File: src/rtl/hub_pkg.sv
// Shared constants and types for the hub slot scheduler.
package hub_pkg;

    localparam int COGS       = 8;
    localparam int SLOT_CLKS  = 2;
    localparam int WAIT_W     = 5;
    localparam int WAIT_LIMIT = 17;

    typedef logic [COGS-1:0]   slot_t;
    typedef logic [WAIT_W-1:0] wait_t;

endpackage

File: src/rtl/hub_slot_sched_if.sv
// Hub bus bundle between the cogs (master side) and the slot scheduler (slave side).
interface hub_slot_sched_if
    import hub_pkg::*;
#(
    parameter int N = hub_pkg::COGS
) ();

    logic [N-1:0]         cog_ena;
    logic [N-1:0]         req;
    logic                 ena_bus;
    logic [N-1:0]         bus_sel;
    logic [$clog2(N)-1:0] slot_idx;
    logic                 slot_vld;
    logic                 rot_start;
    logic [N-1:0]         grant;
    logic [N-1:0]         stall;

    modport master (
        output cog_ena, req,
        input  ena_bus, bus_sel, slot_idx, slot_vld, rot_start, grant, stall
    );

    modport slave (
        input  cog_ena, req,
        output ena_bus, bus_sel, slot_idx, slot_vld, rot_start, grant, stall
    );

endinterface

File: src/rtl/hub_onehot_enc.sv
// One-hot to binary encoder with a nonzero flag; index is 0 for an all-zero input.
module hub_onehot_enc
    import hub_pkg::*;
#(
    parameter int W     = hub_pkg::COGS,
    parameter int IDX_W = $clog2(W)
) (
    input  logic [W-1:0]     onehot_i,
    output logic [IDX_W-1:0] idx_o,
    output logic             vld_o
);

    always_comb begin
        idx_o = '0;
        for (int i = 0; i < W; i++) begin
            if (onehot_i[i]) begin
                idx_o = idx_o | IDX_W'(i);
            end
        end
        vld_o = |onehot_i;
    end

endmodule

File: src/rtl/hub_slot_sched.sv
// Time-division hub slot scheduler: bus phase strobe, one-hot slot rotation, grants and stall monitor.
// Build option HUB_SKIP_IDLE_EN: rotation skips cogs whose cog_ena bit is clear.
module hub_slot_sched
    import hub_pkg::*;
#(
    parameter int COGS       = hub_pkg::COGS,
    parameter int WAIT_LIMIT = hub_pkg::WAIT_LIMIT,
    parameter int WAIT_W     = hub_pkg::WAIT_W
) (
    input  logic            clk_cog,
    input  logic            res,
    hub_slot_sched_if.slave bus
);

    localparam int IDX_W = $clog2(COGS);

    logic                 ena_bus_q, ena_bus_d;
    logic [COGS-1:0]      bus_sel_q, bus_sel_d;
    logic                 rot_start_q, rot_start_d;
    logic [COGS-1:0]      grant_q, grant_d;
    logic [COGS-1:0]      stall_q, stall_d;
    logic [WAIT_W-1:0]    wait_q [COGS];
    logic [WAIT_W-1:0]    wait_d [COGS];

    logic [COGS-1:0]      next_sel;
    logic [COGS-1:0]      first_sel;
    logic [IDX_W-1:0]     slot_idx;
    logic                 slot_vld;

    hub_onehot_enc #(
        .W     (COGS),
        .IDX_W (IDX_W)
    ) u_slot_enc (
        .onehot_i (bus_sel_q),
        .idx_o    (slot_idx),
        .vld_o    (slot_vld)
    );

`ifdef HUB_SKIP_IDLE_EN
    function automatic logic [COGS-1:0] lowest_set(input logic [COGS-1:0] v);
        return v & (~v + COGS'(1));
    endfunction

    // Bits at or below the current slot; an idle bus (0) masks everything so we restart from the bottom.
    logic [COGS-1:0] at_or_below;
    logic [COGS-1:0] above;

    assign at_or_below = (bus_sel_q << 1) - COGS'(1);
    assign above       = bus.cog_ena & ~at_or_below;
    assign next_sel    = (|above) ? lowest_set(above) : lowest_set(bus.cog_ena);
    assign first_sel   = lowest_set(bus.cog_ena);
`else
    assign next_sel    = {bus_sel_q[COGS-2:0], ~|bus_sel_q[COGS-2:0]};
    assign first_sel   = COGS'(1);
`endif

    always_comb begin
        ena_bus_d   = ~ena_bus_q;
        bus_sel_d   = bus_sel_q;
        rot_start_d = 1'b0;
        grant_d     = '0;
        stall_d     = stall_q;
        for (int i = 0; i < COGS; i++) begin
            wait_d[i] = '0;
        end

        // Slot hand-off happens on the high bus phase; the grant lands with it.
        if (ena_bus_q) begin
            bus_sel_d   = next_sel;
            rot_start_d = (|next_sel) && (next_sel == first_sel);
            grant_d     = bus_sel_q & bus.req & bus.cog_ena;
        end

        for (int i = 0; i < COGS; i++) begin
            if (bus.req[i] && bus.cog_ena[i] && !grant_q[i]) begin
                wait_d[i] = (&wait_q[i]) ? wait_q[i] : wait_q[i] + WAIT_W'(1);
            end
            if (wait_d[i] >= WAIT_W'(WAIT_LIMIT)) begin
                stall_d[i] = 1'b1;
            end
        end
    end

    always_ff @(posedge clk_cog) begin
        if (res) begin
            ena_bus_q   <= 1'b0;
            bus_sel_q   <= '0;
            rot_start_q <= 1'b0;
            grant_q     <= '0;
            stall_q     <= '0;
            for (int i = 0; i < COGS; i++) begin
                wait_q[i] <= '0;
            end
        end else begin
            ena_bus_q   <= ena_bus_d;
            bus_sel_q   <= bus_sel_d;
            rot_start_q <= rot_start_d;
            grant_q     <= grant_d;
            stall_q     <= stall_d;
            for (int i = 0; i < COGS; i++) begin
                wait_q[i] <= wait_d[i];
            end
        end
    end

    assign bus.ena_bus   = ena_bus_q;
    assign bus.bus_sel   = bus_sel_q;
    assign bus.slot_idx  = slot_idx;
    assign bus.slot_vld  = slot_vld;
    assign bus.rot_start = rot_start_q;
    assign bus.grant     = grant_q;
    assign bus.stall     = stall_q;

endmodule

File: src/flat_wrapper.sv
// flat-port wrapper written by rule: the top's interface ports become plain ports
module hub_slot_sched_flat import hub_pkg::*;
#(
    parameter int COGS       = hub_pkg::COGS,
    parameter int WAIT_LIMIT = hub_pkg::WAIT_LIMIT,
    parameter int WAIT_W     = hub_pkg::WAIT_W
)
  (clk_cog, res, bus_cog_ena, bus_req, bus_ena_bus, bus_bus_sel, bus_slot_idx, bus_slot_vld, bus_rot_start, bus_grant, bus_stall);
  hub_slot_sched_if bus_i ();
  input  logic clk_cog;
  input  logic res;
  input wire logic [$bits(bus_i.cog_ena)-1:0] bus_cog_ena;
  input wire logic [$bits(bus_i.req)-1:0] bus_req;
  output wire logic [$bits(bus_i.ena_bus)-1:0] bus_ena_bus;
  output wire logic [$bits(bus_i.bus_sel)-1:0] bus_bus_sel;
  output wire logic [$bits(bus_i.slot_idx)-1:0] bus_slot_idx;
  output wire logic [$bits(bus_i.slot_vld)-1:0] bus_slot_vld;
  output wire logic [$bits(bus_i.rot_start)-1:0] bus_rot_start;
  output wire logic [$bits(bus_i.grant)-1:0] bus_grant;
  output wire logic [$bits(bus_i.stall)-1:0] bus_stall;
  assign bus_i.cog_ena = bus_cog_ena;
  assign bus_i.req = bus_req;
  assign bus_ena_bus = bus_i.ena_bus;
  assign bus_bus_sel = bus_i.bus_sel;
  assign bus_slot_idx = bus_i.slot_idx;
  assign bus_slot_vld = bus_i.slot_vld;
  assign bus_rot_start = bus_i.rot_start;
  assign bus_grant = bus_i.grant;
  assign bus_stall = bus_i.stall;
  hub_slot_sched #(.COGS(COGS), .WAIT_LIMIT(WAIT_LIMIT), .WAIT_W(WAIT_W)) u_core (.clk_cog(clk_cog), .res(res), .bus(bus_i));
endmodule
File: config.mk
export PLATFORM = asap7
export DESIGN_NAME = hub_slot_sched_flat
export DESIGN_NICKNAME = d
export VERILOG_FILES = /design/src/rtl/hub_pkg.sv /design/src/rtl/hub_slot_sched_if.sv /design/src/rtl/hub_onehot_enc.sv /design/src/rtl/hub_slot_sched.sv /design/src/flat_wrapper.sv
export SDC_FILE = /design/constraint.sdc
export NUM_CORES = 1
export LEC_CHECK = 0
export BUFFER_PORTS_ARGS = -buffer_cell BUFx2_ASAP7_75t_R
export CORE_ASPECT_RATIO = 0.8
export CORE_MARGIN = 0.75
export CORE_UTILIZATION = 60
export CORNER = BC
export DETAILED_ROUTE_END_ITERATION = 10
export MAX_ROUTING_LAYER = M5
export PLACE_DENSITY = 0.89
export SETUP_SLACK_MARGIN = 5.0
export SLEW_MARGIN = 20
export SYNTH_ARGS = -nofsm -noshare
export SYNTH_HDL_FRONTEND = slang
export SYNTH_HIERARCHICAL = 1
export SYNTH_MINIMUM_KEEP_SIZE = 0
export SYNTH_SLANG_ARGS = --single-unit
export TNS_END_PERCENT = 30
File: constraint.sdc
# times in ps, capacitances in fF
create_clock -name clk_cog -period 410 [get_ports clk_cog]
set_input_delay 61.5 -clock clk_cog [delete_from_list [all_inputs] [get_ports clk_cog]]
set_output_delay 61.5 -clock clk_cog [all_outputs]
set_load 2 [all_outputs]
-- Yosys cells after proc, flatten, opt, wreduce, memory -nomap -nowiden
Memories as Yosys holds them, arrays and structs flattened.
Index checks and enable logic that the tools add are counted.
- flip-flop bits (word level): 26
- bits in writable memories: 40
- input port bits: 18
- output and inout port bits: 30
- logic and storage cells: 113
- memories kept: 1
- $add $sub $neg: 8
- order comparisons: 8
- eq/ne operators: 1
- multiplexer cells: 34
- bitwise operators: 11
- reductions and logical operators: 38
- memories (name ; words ; width ; rd ports ; clocked after memory_dff ; wr ports ; line ; source):
    u_core.wait_q ; 8 ; 5 ; 8 ; 0 ; 8 ; hub_slot_sched.sv:22 ; logic [WAIT_W-1:0] wait_q [COGS];
- operators by type and width (kind ; count):
    $mux 5 ; 24
    $add 5x1->5 const B ; 8
    $ge 5x5->1 const B ; 8
    $reduce_and 5->1 ; 8
    $logic_and 1x1->1 ; 17
    $and 8x8->8 ; 2
    $reduce_or 8->1 ; 2
    $mux 3 ; 4
    $logic_not 1->1 ; 9
    $eq 8x1->1 const B ; 1
    $or 1x1->1 ; 8
    $reduce_or 7->1 ; 1
    $mux 1 ; 4
    $mux 2 ; 2
    $reduce_or 2->1 ; 1
    $not 1->1 ; 1

-- Depth between registers and ports, before layout
Gate-level depths: netlist of run 1.
- word-level depth: 7
- gate-level depth with buffers: 4

-- Modules after synthesis
Netlist of run 1, hierarchy kept.
- modules (own cells, without submodules) (module ; times used ; cells each ; area an instance (sq um) ; sequential area each (sq um)):
    hub_slot_sched ; 1 ; 288 ; 39.089 ; 19.246
    hub_onehot_enc ; 1 ; 4 ; 0.452 ; 0.000

-- Least setup slack after synthesis of run 1
Ideal clock, no wire load.
- path kind: register -> output
- from: register u_core.bus_sel_q[5] (netlist: u_core/bus.bus_sel[5])
- to: output port bus_slot_vld
- arrival time: 130.8 ps
- required time: 348.5 ps
- slack: 217.7 ps
- stages on the path, launching flop included: 4
- buffers on the path: 0
- cell sequence: DFFHQNx1 -> INVx1 -> OR4x2 -> OR5x1
- cells in the longest elaborated chain, start to end: 1
- RTL lines (what ; line ; source):
    start: declaration ; hub_slot_sched.sv:18 ; logic [COGS-1:0] bus_sel_q, bus_sel_d;
    start signal: assignment ; hub_slot_sched.sv:96 ; bus_sel_q <= bus_sel_d;
    $reduce_or 8->1 ; hub_onehot_enc.sv:20 ; vld_o = |onehot_i;
    end: declaration ; flat_wrapper.sv:17 ; output wire logic [$bits(bus_i.slot_vld)-1:0] bus_slot_vld;
No other way between the ends.

-- Worst setup path in the final report of run 1
Same ends and word-level chain as after synthesis.

==> impl_metrics.py, run 1 <==
metrics = {
    "clocking": {
        "htreeDepth": 3,
        "cts_tree": "done",
        "cts_resized": 0,
        "clock-sinks": 66,
        "cts_buffers": 9,
        "cts_buffer_depth": 2,
        "root_buffer": "BUFx2",
        "cts_setup_buffers": 0,
        "insertion_delay_ps": 47,
        "cts_hold_repair.buffers": 0,
        "clk_pin_slew_ps": 28,
    },
    "min_path": {
        "hp-class": "input port to flip-flop",
        "hp-start": "bus_cog_ena[5]",
    },
    "final_layout": {
        "finalInstanceArea_um2": 45.3,
        "final_core_utilization": 0.715,
        "nFillCells": 325,
        "nets": 357,
        "fin_cells": 396,
        "layout-drive-gt1-share": 0.387,
        "area_growth_pct": 14.5,
        "num_antenna_cells": 0,
        "final_cell_mix": "66 x DFFHQNx1, 56 x BUFx2, 43 x INVx1, 28 x NAND2x1, 20 x OA21x2",
        "layout_commonest_cell": "DFFHQNx1",
    },
    "logic_synthesis": {
        "yosysWarnings": 34,
        "syn_inst": 292,
        "postSynthAreaPerCell_um2": 0.135,
        "synth_top_area_frac": 0.487,
        "synth_top_cell_by_area": "DFFHQNx1",
        "ys_top_cells_by_area": "DFFHQNx1 49%, NAND2x1 6.2%, OA21x2 5.2%",
        "synth_nets": 310,
        "netlist_area_um2": 39.5,
        "yosysSeqAreaShare": 0.487,
        "synth.distinct_cells": 26,
        "synth_seq_cells": 66,
    },
    "route": {
        "routedWlPerCell_um": 1.62,
        "firstDrtPassIters": 4,
        "viasPerCell": 6.53,
        "antenna_left": 0,
        "drcViolationCount": 0,
        "wl_um": 640,
        "drtIter0Drc": 71,
        "vias": 2587,
    },
    "grt": {
        "grt_pass1_vias": 2421,
        "grtUsageTotal": 0.115,
        "gr-total-overflow": 0,
        "grt_max_degree": 25,
        "grt_pass1_wl_um": 1050,
    },
    "timing": {
        "fin_crit_ps": 259,
        "setup_viol": 0,
        "fmax_mhz": 3860,
        "drv_slew": 0,
        "worst_pin_slew_ps": 113,
        "rsz0062_at_grt": "false",
        "tns_ps": 0,
        "relSlewSlack": 0.647,
        "fin_worst_skew_ps": 4.10,
        "finalHoldViolations": 0,
        "period_share": 0.632,
    },
    "floorplanning": {
        "io_pins": 48,
        "dieWidth_um": 10.6,
        "initial_core_util": 0.625,
        "fp.dieArea_um2": 92.7,
        "num_rows": 26,
        "coreArea_um2": 63.3,
        "die-height_um": 8.76,
    },
    "worst_setup_path": {
        "crit_fanout": 5,
        "startpoint": "u_core/bus.bus_sel[5]",
        "crit_path_cell_trace": "INVx1 > OR4x2 > OR5x1 > BUFx2",
        "timing.rr.start": "u_core/bus.ena_bus",
        "critPathKind": "flip-flop to output port",
        "arrival_ps": 198,
        "slowest_stage": "DFFHQNx1",
        "start_kind": "flip-flop",
        "crit_required_ps": 349,
        "endpoint_kind": "output port",
        "critPathMaxStageDelay_ps": 49,
    },
    "power_and_ir_drop": {
        "pwr-share-comb": 0.078,
        "p_per_area_nw_per_um2": 10400,
        "pwr-share-clk": 0.385,
        "p_int_mw": 0.350,
        "switching_share": 0.254,
        "p_switching_mw": 0.119,
        "ir_drop_mv": 3.41,
        "pwr-share-seq": 0.537,
        "p_leak_nw": 27.8,
    },
    "placed_design": {
        "dpl.hpwl_um": 475,
        "port_buffers": 47,
        "dp_cells": 380,
        "place_congestion": 0.560,
        "place_area_um2": 43.5,
    },
    "job": {
        "drv_cap": 0,
    },
    "outcome": {
        "status": "completed",
    },
}
[state kept, by name (all words and copies together) (netlist names)]
register,cells
u_core/bus.bus_sel,8
u_core/wait_q,40
u_core/bus.rot_start,1
u_core/bus.ena_bus,1
u_core/bus.stall,8
u_core/bus.grant,8
[layer usage]
metal / wire (um) / part of all wire / global-route usage / vias up
M3: 302 / 0.47 / 0.165 / 110
M1: - / - / - / 1086
M5: 20 / 0.031 / 0.0245 / 0
M4: 43 / 0.067 / 0.0427 / 35
M6: 0 / 0 / - / 0
M2: 273 / 0.43 / 0.202 / 1356
M7: 0 / 0 / - / -
[synthesized netlist by cell type, drive strengths merged]
cell type	count
AO21	3
AND5	1
OR2	8
OR3	14
NOR2	12
AND3	13
OR5	1
DFFHQN	66
OR4	17
AO22	4
INV	44
XOR2	6
BUF	11
OAI21	4
OA211	12
OA21	20
AND2	7
NAND2	28
AND4	21
[worst max-delay path, delay by kind of cell (launching register included)]
kind	cells	cell delay [ps]
buffers and inverters	2	35
DFF	1	49
and+or+nand+nor	2	67
[cell type report]
class | instances | area (um^2) | area share
flip-flops and latches | 66 | 19.2 | 0.425
multi-input cells | 171 | 17.4 | 0.384
repair buffers | 47 | 3.43 | 0.0757
inverters | 44 | 1.97 | 0.0435
well taps | 52 | 1.52 | 0.0335
clock buffers | 11 | 1.33 | 0.0293
clock inverters | 5 | 0.394 | 0.00870
[worst paths after layout]
path                      endpoint  slack, ps  cells past startpoint
max                   bus_slot_vld        151                      4
min            u_core/bus.grant[5]         24                      2
max reg2reg  u_core/bus.bus_sel[0]        233                      3
min reg2reg   u_core/bus.rot_start         46                      1
[per-stage QoR]
| stage | hold WS [ps] | total power [mW] | worst slack, ps |
|---|---|---|---|
| floorplan | 45.5 | 0.287 | 218 |
| global placement | 45.2 | 0.298 | 206 |
| detailed placement | 45.2 | 0.299 | 204 |
| CTS | 22.8 | 0.471 | 151 |
| global route | 20.4 | 0.481 | 144 |
| finish | 24.0 | 0.470 | 151 |
[power by group through the flow]
stage,combinational (mW),sequential (mW),clock [mW]
6_report,0.0366,0.252,0.181
5_1_grt,0.0383,0.253,0.189
4_1_cts,0.0368,0.252,0.182
3_5_place_dp,0.0366,0.262,0
3_3_place_gp,0.0363,0.262,0
2_1_floorplan,0.0273,0.260,0
[logic make-up after synthesis]
logic type | Yosys count | share of synthesized area
flip-flops | 66 | 0.487
XOR/XNOR | 6 | 0.0243
AND/OR/NAND/NOR | 122 | 0.296
AO/OA/AOI/OAI | 43 | 0.119
buffers and inverters | 55 | 0.0737
(Power assumes the default switching activity.)
==> run 2: changes to the inputs <==
CORE_UTILIZATION = 57   (was 60)
PLACE_DENSITY = 0.85   (was 0.89)
clock period = 260 ps   (was 410 ps; I/O delays follow)
==> impl_metrics.py, run 2 (same netlist as run 1, synthesis figures left out) <==
metrics = {
    "grt": {
        "gr-total-overflow": 0,
        "grt_max_degree": 25,
        "grt_pass1_wl_um": 1070,
        "grtUsageTotal": 0.115,
        "grt_pass1_vias": 2515,
    },
    "clocking": {
        "root_buffer": "BUFx2",
        "cts_buffer_depth": 2,
        "cts_setup_buffers": 0,
        "cts_hold_repair.buffers": 0,
        "cts_buffers": 9,
        "clock-sinks": 66,
        "insertion_delay_ps": 44,
        "htreeDepth": 3,
        "cts_resized": 0,
        "cts_tree": "done",
        "clk_pin_slew_ps": 23,
    },
    "final_layout": {
        "largest_register_ffs": 40,
        "layout-drive-gt1-share": 0.388,
        "area_growth_pct": 14.7,
        "nets": 358,
        "regArea_um2": 19.2,
        "multi_input_area_um2": 17.4,
        "nFillCells": 351,
        "final_cell_mix": "66 x DFFHQNx1, 59 x BUFx2, 43 x INVx1, 28 x NAND2x1, 20 x OA21x2",
        "num_antenna_cells": 0,
        "regMostFlops": "u_core/wait_q",
        "layout_commonest_cell": "DFFHQNx1",
    },
    "timing": {
        "worst_pin_slew_ps": 41.9,
        "drv_slew": 0,
        "tns_ps": 0,
        "fin_crit_ps": 233,
        "final.setup.worst_slack_ps": 26.7,
        "fmax_mhz": 4290,
        "rsz0062_at_grt": "false",
        "relSlewSlack": 0.869,
        "fin_worst_skew_ps": 3.42,
        "period_share": 0.897,
        "setup_viol": 0,
        "finalHoldViolations": 0,
    },
    "placed_design": {
        "port_buffers": 47,
        "dpl.hpwl_um": 479,
        "place_congestion": 0.570,
        "pre_cts_ws_ps": 76.4,
    },
    "worst_setup_path": {
        "start_kind": "flip-flop",
        "crit_path_cell_trace": "INVx1 > OR4x2 > OR5x1 > BUFx2",
        "timing.rr.start": "u_core/wait_q[0][2]",
        "arrival_ps": 194,
        "endpoint_kind": "output port",
        "critPathKind": "flip-flop to output port",
        "crit_required_ps": 221,
        "reg2reg_slack_ps": 132,
        "critPathMaxStageDelay_ps": 48,
        "slowest_stage": "DFFHQNx1",
        "startpoint": "u_core/bus.bus_sel[5]",
        "crit_fanout": 5,
    },
    "floorplanning": {
        "fp.dieArea_um2": 96.7,
        "coreArea_um2": 67.7,
        "io_pins": 48,
        "initial_core_util": 0.584,
        "num_rows": 27,
        "dieWidth_um": 10.8,
        "die-height_um": 8.95,
    },
    "outcome": {
        "status": "completed",
    },
    "route": {
        "m4_length_um": 52,
        "routed-wl-m3_um": 308,
        "wl_m2_um": 255,
        "drtIter0Drc": 51,
        "vias": 2587,
        "drcViolationCount": 0,
        "firstDrtPassIters": 2,
        "routedWlPerCell_um": 1.59,
        "viasPerCell": 6.48,
        "wl_um": 636,
        "antenna_left": 0,
    },
    "min_path": {
        "hp-class": "input port to flip-flop",
        "hp-start": "bus_cog_ena[0]",
    },
    "power_and_ir_drop": {
        "p_per_area_nw_per_um2": 16100,
        "ir_drop_mv": 4.29,
        "p_leak_nw": 27.8,
    },
    "job": {
        "drv_cap": 0,
    },
}
run 2: changes by cell type in the layout (fill, tap and decap cells not counted):
cell,previous run,this run
INVx3,4,0
BUFx2,56,59
BUFx12,1,3
BUFx3,0,1
INVx5,1,0
BUFx4f,0,1
BUFx24,1,0
run 2: worst paths after layout:
path / end / depth (start not counted)
worst max-delay path: bus_slot_vld / 4
worst min-delay path: u_core/bus.grant[0] / 2
worst max register to register: u_core/wait_q[0][0] / 3
worst min register to register: u_core/bus.rot_start / 1
run 2: area by class of cell:
class                           instances  area share
Clock buffer                           16      0.0373
Inverter                               44      0.0434
Multi-Input combinational cell        171       0.383
Sequential cell                        66       0.424
Tap cell                               54      0.0347
Timing Repair Buffer                   48      0.0774
run 2: power by group:
| part | internal, mW | switching (mW) |
|---|---|---|
| registers | 0.388 | 0.00724 |
| logic | 0.0295 | 0.0304 |
| clock network | 0.147 | 0.130 |
| total | 0.565 | 0.167 |
run 2: routing by layer:
metal	track usage	share of wire	vias to the layer above
M5	0.0266	0.031	0
M1	-	-	1088
M4	0.0440	0.082	34
M2	0.191	0.40	1344
M3	0.170	0.48	121
M7	-	0	-
M6	-	0	0
run 2: worst max-delay path: cells and delay by family, from the launching register on:
family	cells	cell delay, ps
simple gates	2	66
buf+inv	2	35
flops	1	48
run 2: metrics by stage:
step	utilization	cells	instance area (um^2)	power (mW)	hold WS [ps]
final	0.670	399	45.4	0.732	3.56
after global routing	0.670	399	45.4	0.750	0.0291
after CTS	0.670	399	45.4	0.735	2.41
after global placement	0.645	383	43.7	0.470	45.2
after detailed placement	0.645	383	43.7	0.471	45.3
after floorplan	-	292	39.5	0.453	38.5
==> run 3: changes to the inputs <==
PLACE_DENSITY = 0.81   (was 0.85)
==> impl_metrics.py, run 3 (same netlist as run 1, synthesis figures left out) <==
metrics = {
    "outcome": {
        "status": "completed",
    },
    "route": {
        "viasPerCell": 6.62,
        "wl_um": 640,
        "firstDrtPassIters": 2,
        "routedWlPerCell_um": 1.61,
        "vias": 2636,
        "drtIter0Drc": 65,
        "antenna_left": 0,
        "drcViolationCount": 0,
    },
    "final_layout": {
        "fin_cells": 398,
        "final_cell_mix": "66 x DFFHQNx1, 57 x BUFx2, 43 x INVx1, 28 x NAND2x1, 20 x OA21x2",
        "num_antenna_cells": 0,
        "layout_commonest_cell": "DFFHQNx1",
        "largest_register_ffs": 40,
        "regMostFlops": "u_core/wait_q",
        "layout-drive-gt1-share": 0.387,
        "nets": 358,
        "nFillCells": 351,
        "area_growth_pct": 14.0,
    },
    "clocking": {
        "cts_tree": "done",
        "cts_resized": 0,
        "clock-sinks": 66,
        "insertion_delay_ps": 44,
        "cts_buffers": 9,
        "cts_buffer_depth": 2,
        "root_buffer": "BUFx2",
        "cts_setup_buffers": 0,
        "htreeDepth": 3,
        "cts_hold_repair.buffers": 0,
        "clk_pin_slew_ps": 23,
    },
    "timing": {
        "worst_pin_slew_ps": 67.0,
        "rsz0062_at_grt": "false",
        "tns_ps": 0,
        "drv_slew": 0,
        "finalHoldViolations": 0,
        "setup_viol": 0,
        "fin_crit_ps": 235,
        "relSlewSlack": 0.791,
        "fin_worst_skew_ps": 3.11,
        "period_share": 0.902,
        "fmax_mhz": 4260,
    },
    "worst_setup_path": {
        "start_kind": "flip-flop",
        "arrival_ps": 196,
        "endpoint": "bus_slot_vld",
        "reg2regPathDepth": 3,
        "startpoint": "u_core/bus.bus_sel[5]",
        "reg2reg_slack_ps": 114,
        "rr_endpoint": "u_core/bus.bus_sel[0]",
        "timing.rr.start": "u_core/bus.ena_bus",
        "crit_fanout": 5,
        "endpoint_kind": "output port",
        "critPathKind": "flip-flop to output port",
        "crit_required_ps": 221,
    },
    "floorplanning": {
        "coreArea_um2": 67.7,
        "fp.dieArea_um2": 96.7,
        "io_pins": 48,
        "num_rows": 27,
        "dieWidth_um": 10.8,
        "die-height_um": 8.95,
        "initial_core_util": 0.584,
    },
    "min_path": {
        "hp-class": "input port to flip-flop",
        "whs_path_depth": 2,
    },
    "placed_design": {
        "place_congestion": 0.551,
        "port_buffers": 47,
        "dpl.hpwl_um": 471,
        "dp_cells": 383,
    },
    "grt": {
        "grt_pass1_vias": 2418,
        "grtUsageTotal": 0.112,
        "gr-total-overflow": 0,
        "grt_pass1_wl_um": 1050,
        "grt_max_degree": 25,
    },
    "job": {
        "drv_cap": 0,
    },
    "power_and_ir_drop": {
        "p_per_area_nw_per_um2": 15300,
        "ir_drop_mv": 3.86,
        "p_leak_nw": 27.5,
    },
}
==> run 3: cell types whose count changed in the layout (fill, tap and decap cells not counted) <==
cell,before,now
BUFx4f,1,3
INVx3,0,1
BUFx12,3,1
BUFx2,59,57
==> run 3: worst min-delay path by stage <==
stage	from	to	slack (ps)
global route	bus_cog_ena[5]	u_core/bus.grant[5]	1
floorplan	bus_cog_ena[3]	u_core/bus.grant[3]	39
detailed placement	u_core/bus.stall[5]	u_core/bus.stall[5]	45
global placement	u_core/bus.stall[0]	u_core/bus.stall[0]	45
finish	bus_cog_ena[0]	u_core/bus.grant[0]	4
CTS	bus_cog_ena[3]	u_core/bus.grant[3]	3
==> run 3: layer usage <==
metal	track usage	wire length, um	vias to the layer above
M1	-	-	1087
M2	0.201	273	1378
M3	0.155	284	139
M4	0.0397	59	32
M5	0.0297	23	0
M6	-	0	0
M7	-	0	-
==> run 3: critical path: stages, from the launching register on <==
cell      delay (ps)
DFFHQNx1          48
INVx1             18
OR4x2             34
OR5x1             34
BUFx2             17
==> run 3: cell type report <==
type	count	area, um^2	area share
clock inverter	1	0.0729	0.00162
tap	54	1.57	0.0349
timing repair buffer	48	3.51	0.0780
multi-input combinational	171	17.4	0.386
clock buffer	14	1.31	0.0291
inverter	44	1.97	0.0437
sequential	66	19.2	0.427
==> run 3: power by group <==
group | leakage (nW) | internal, mW | switching (mW) | total [mW]
Combinational | 15.7 | 0.0295 | 0.0295 | 0.0590
Sequential | 10.8 | 0.388 | 0.00820 | 0.397
Clock | 0.973 | 0.106 | 0.130 | 0.236
==> run 3: metrics by stage <==
step / setup WS, ps / area, um^2 / hold slack [ps] / util / power (mW)
finish: 25.4 / 45.1 / 4.16 / 0.666 / 0.691
global route: 18.0 / 45.1 / 0.955 / 0.666 / 0.709
CTS: 24.4 / 45.1 / 2.61 / 0.666 / 0.695
detailed placement: 76.3 / 43.7 / 45.5 / 0.645 / 0.471
global placement: 78.7 / 43.7 / 45.1 / 0.645 / 0.471
floorplan: 90.2 / 39.5 / 38.5 / - / 0.453
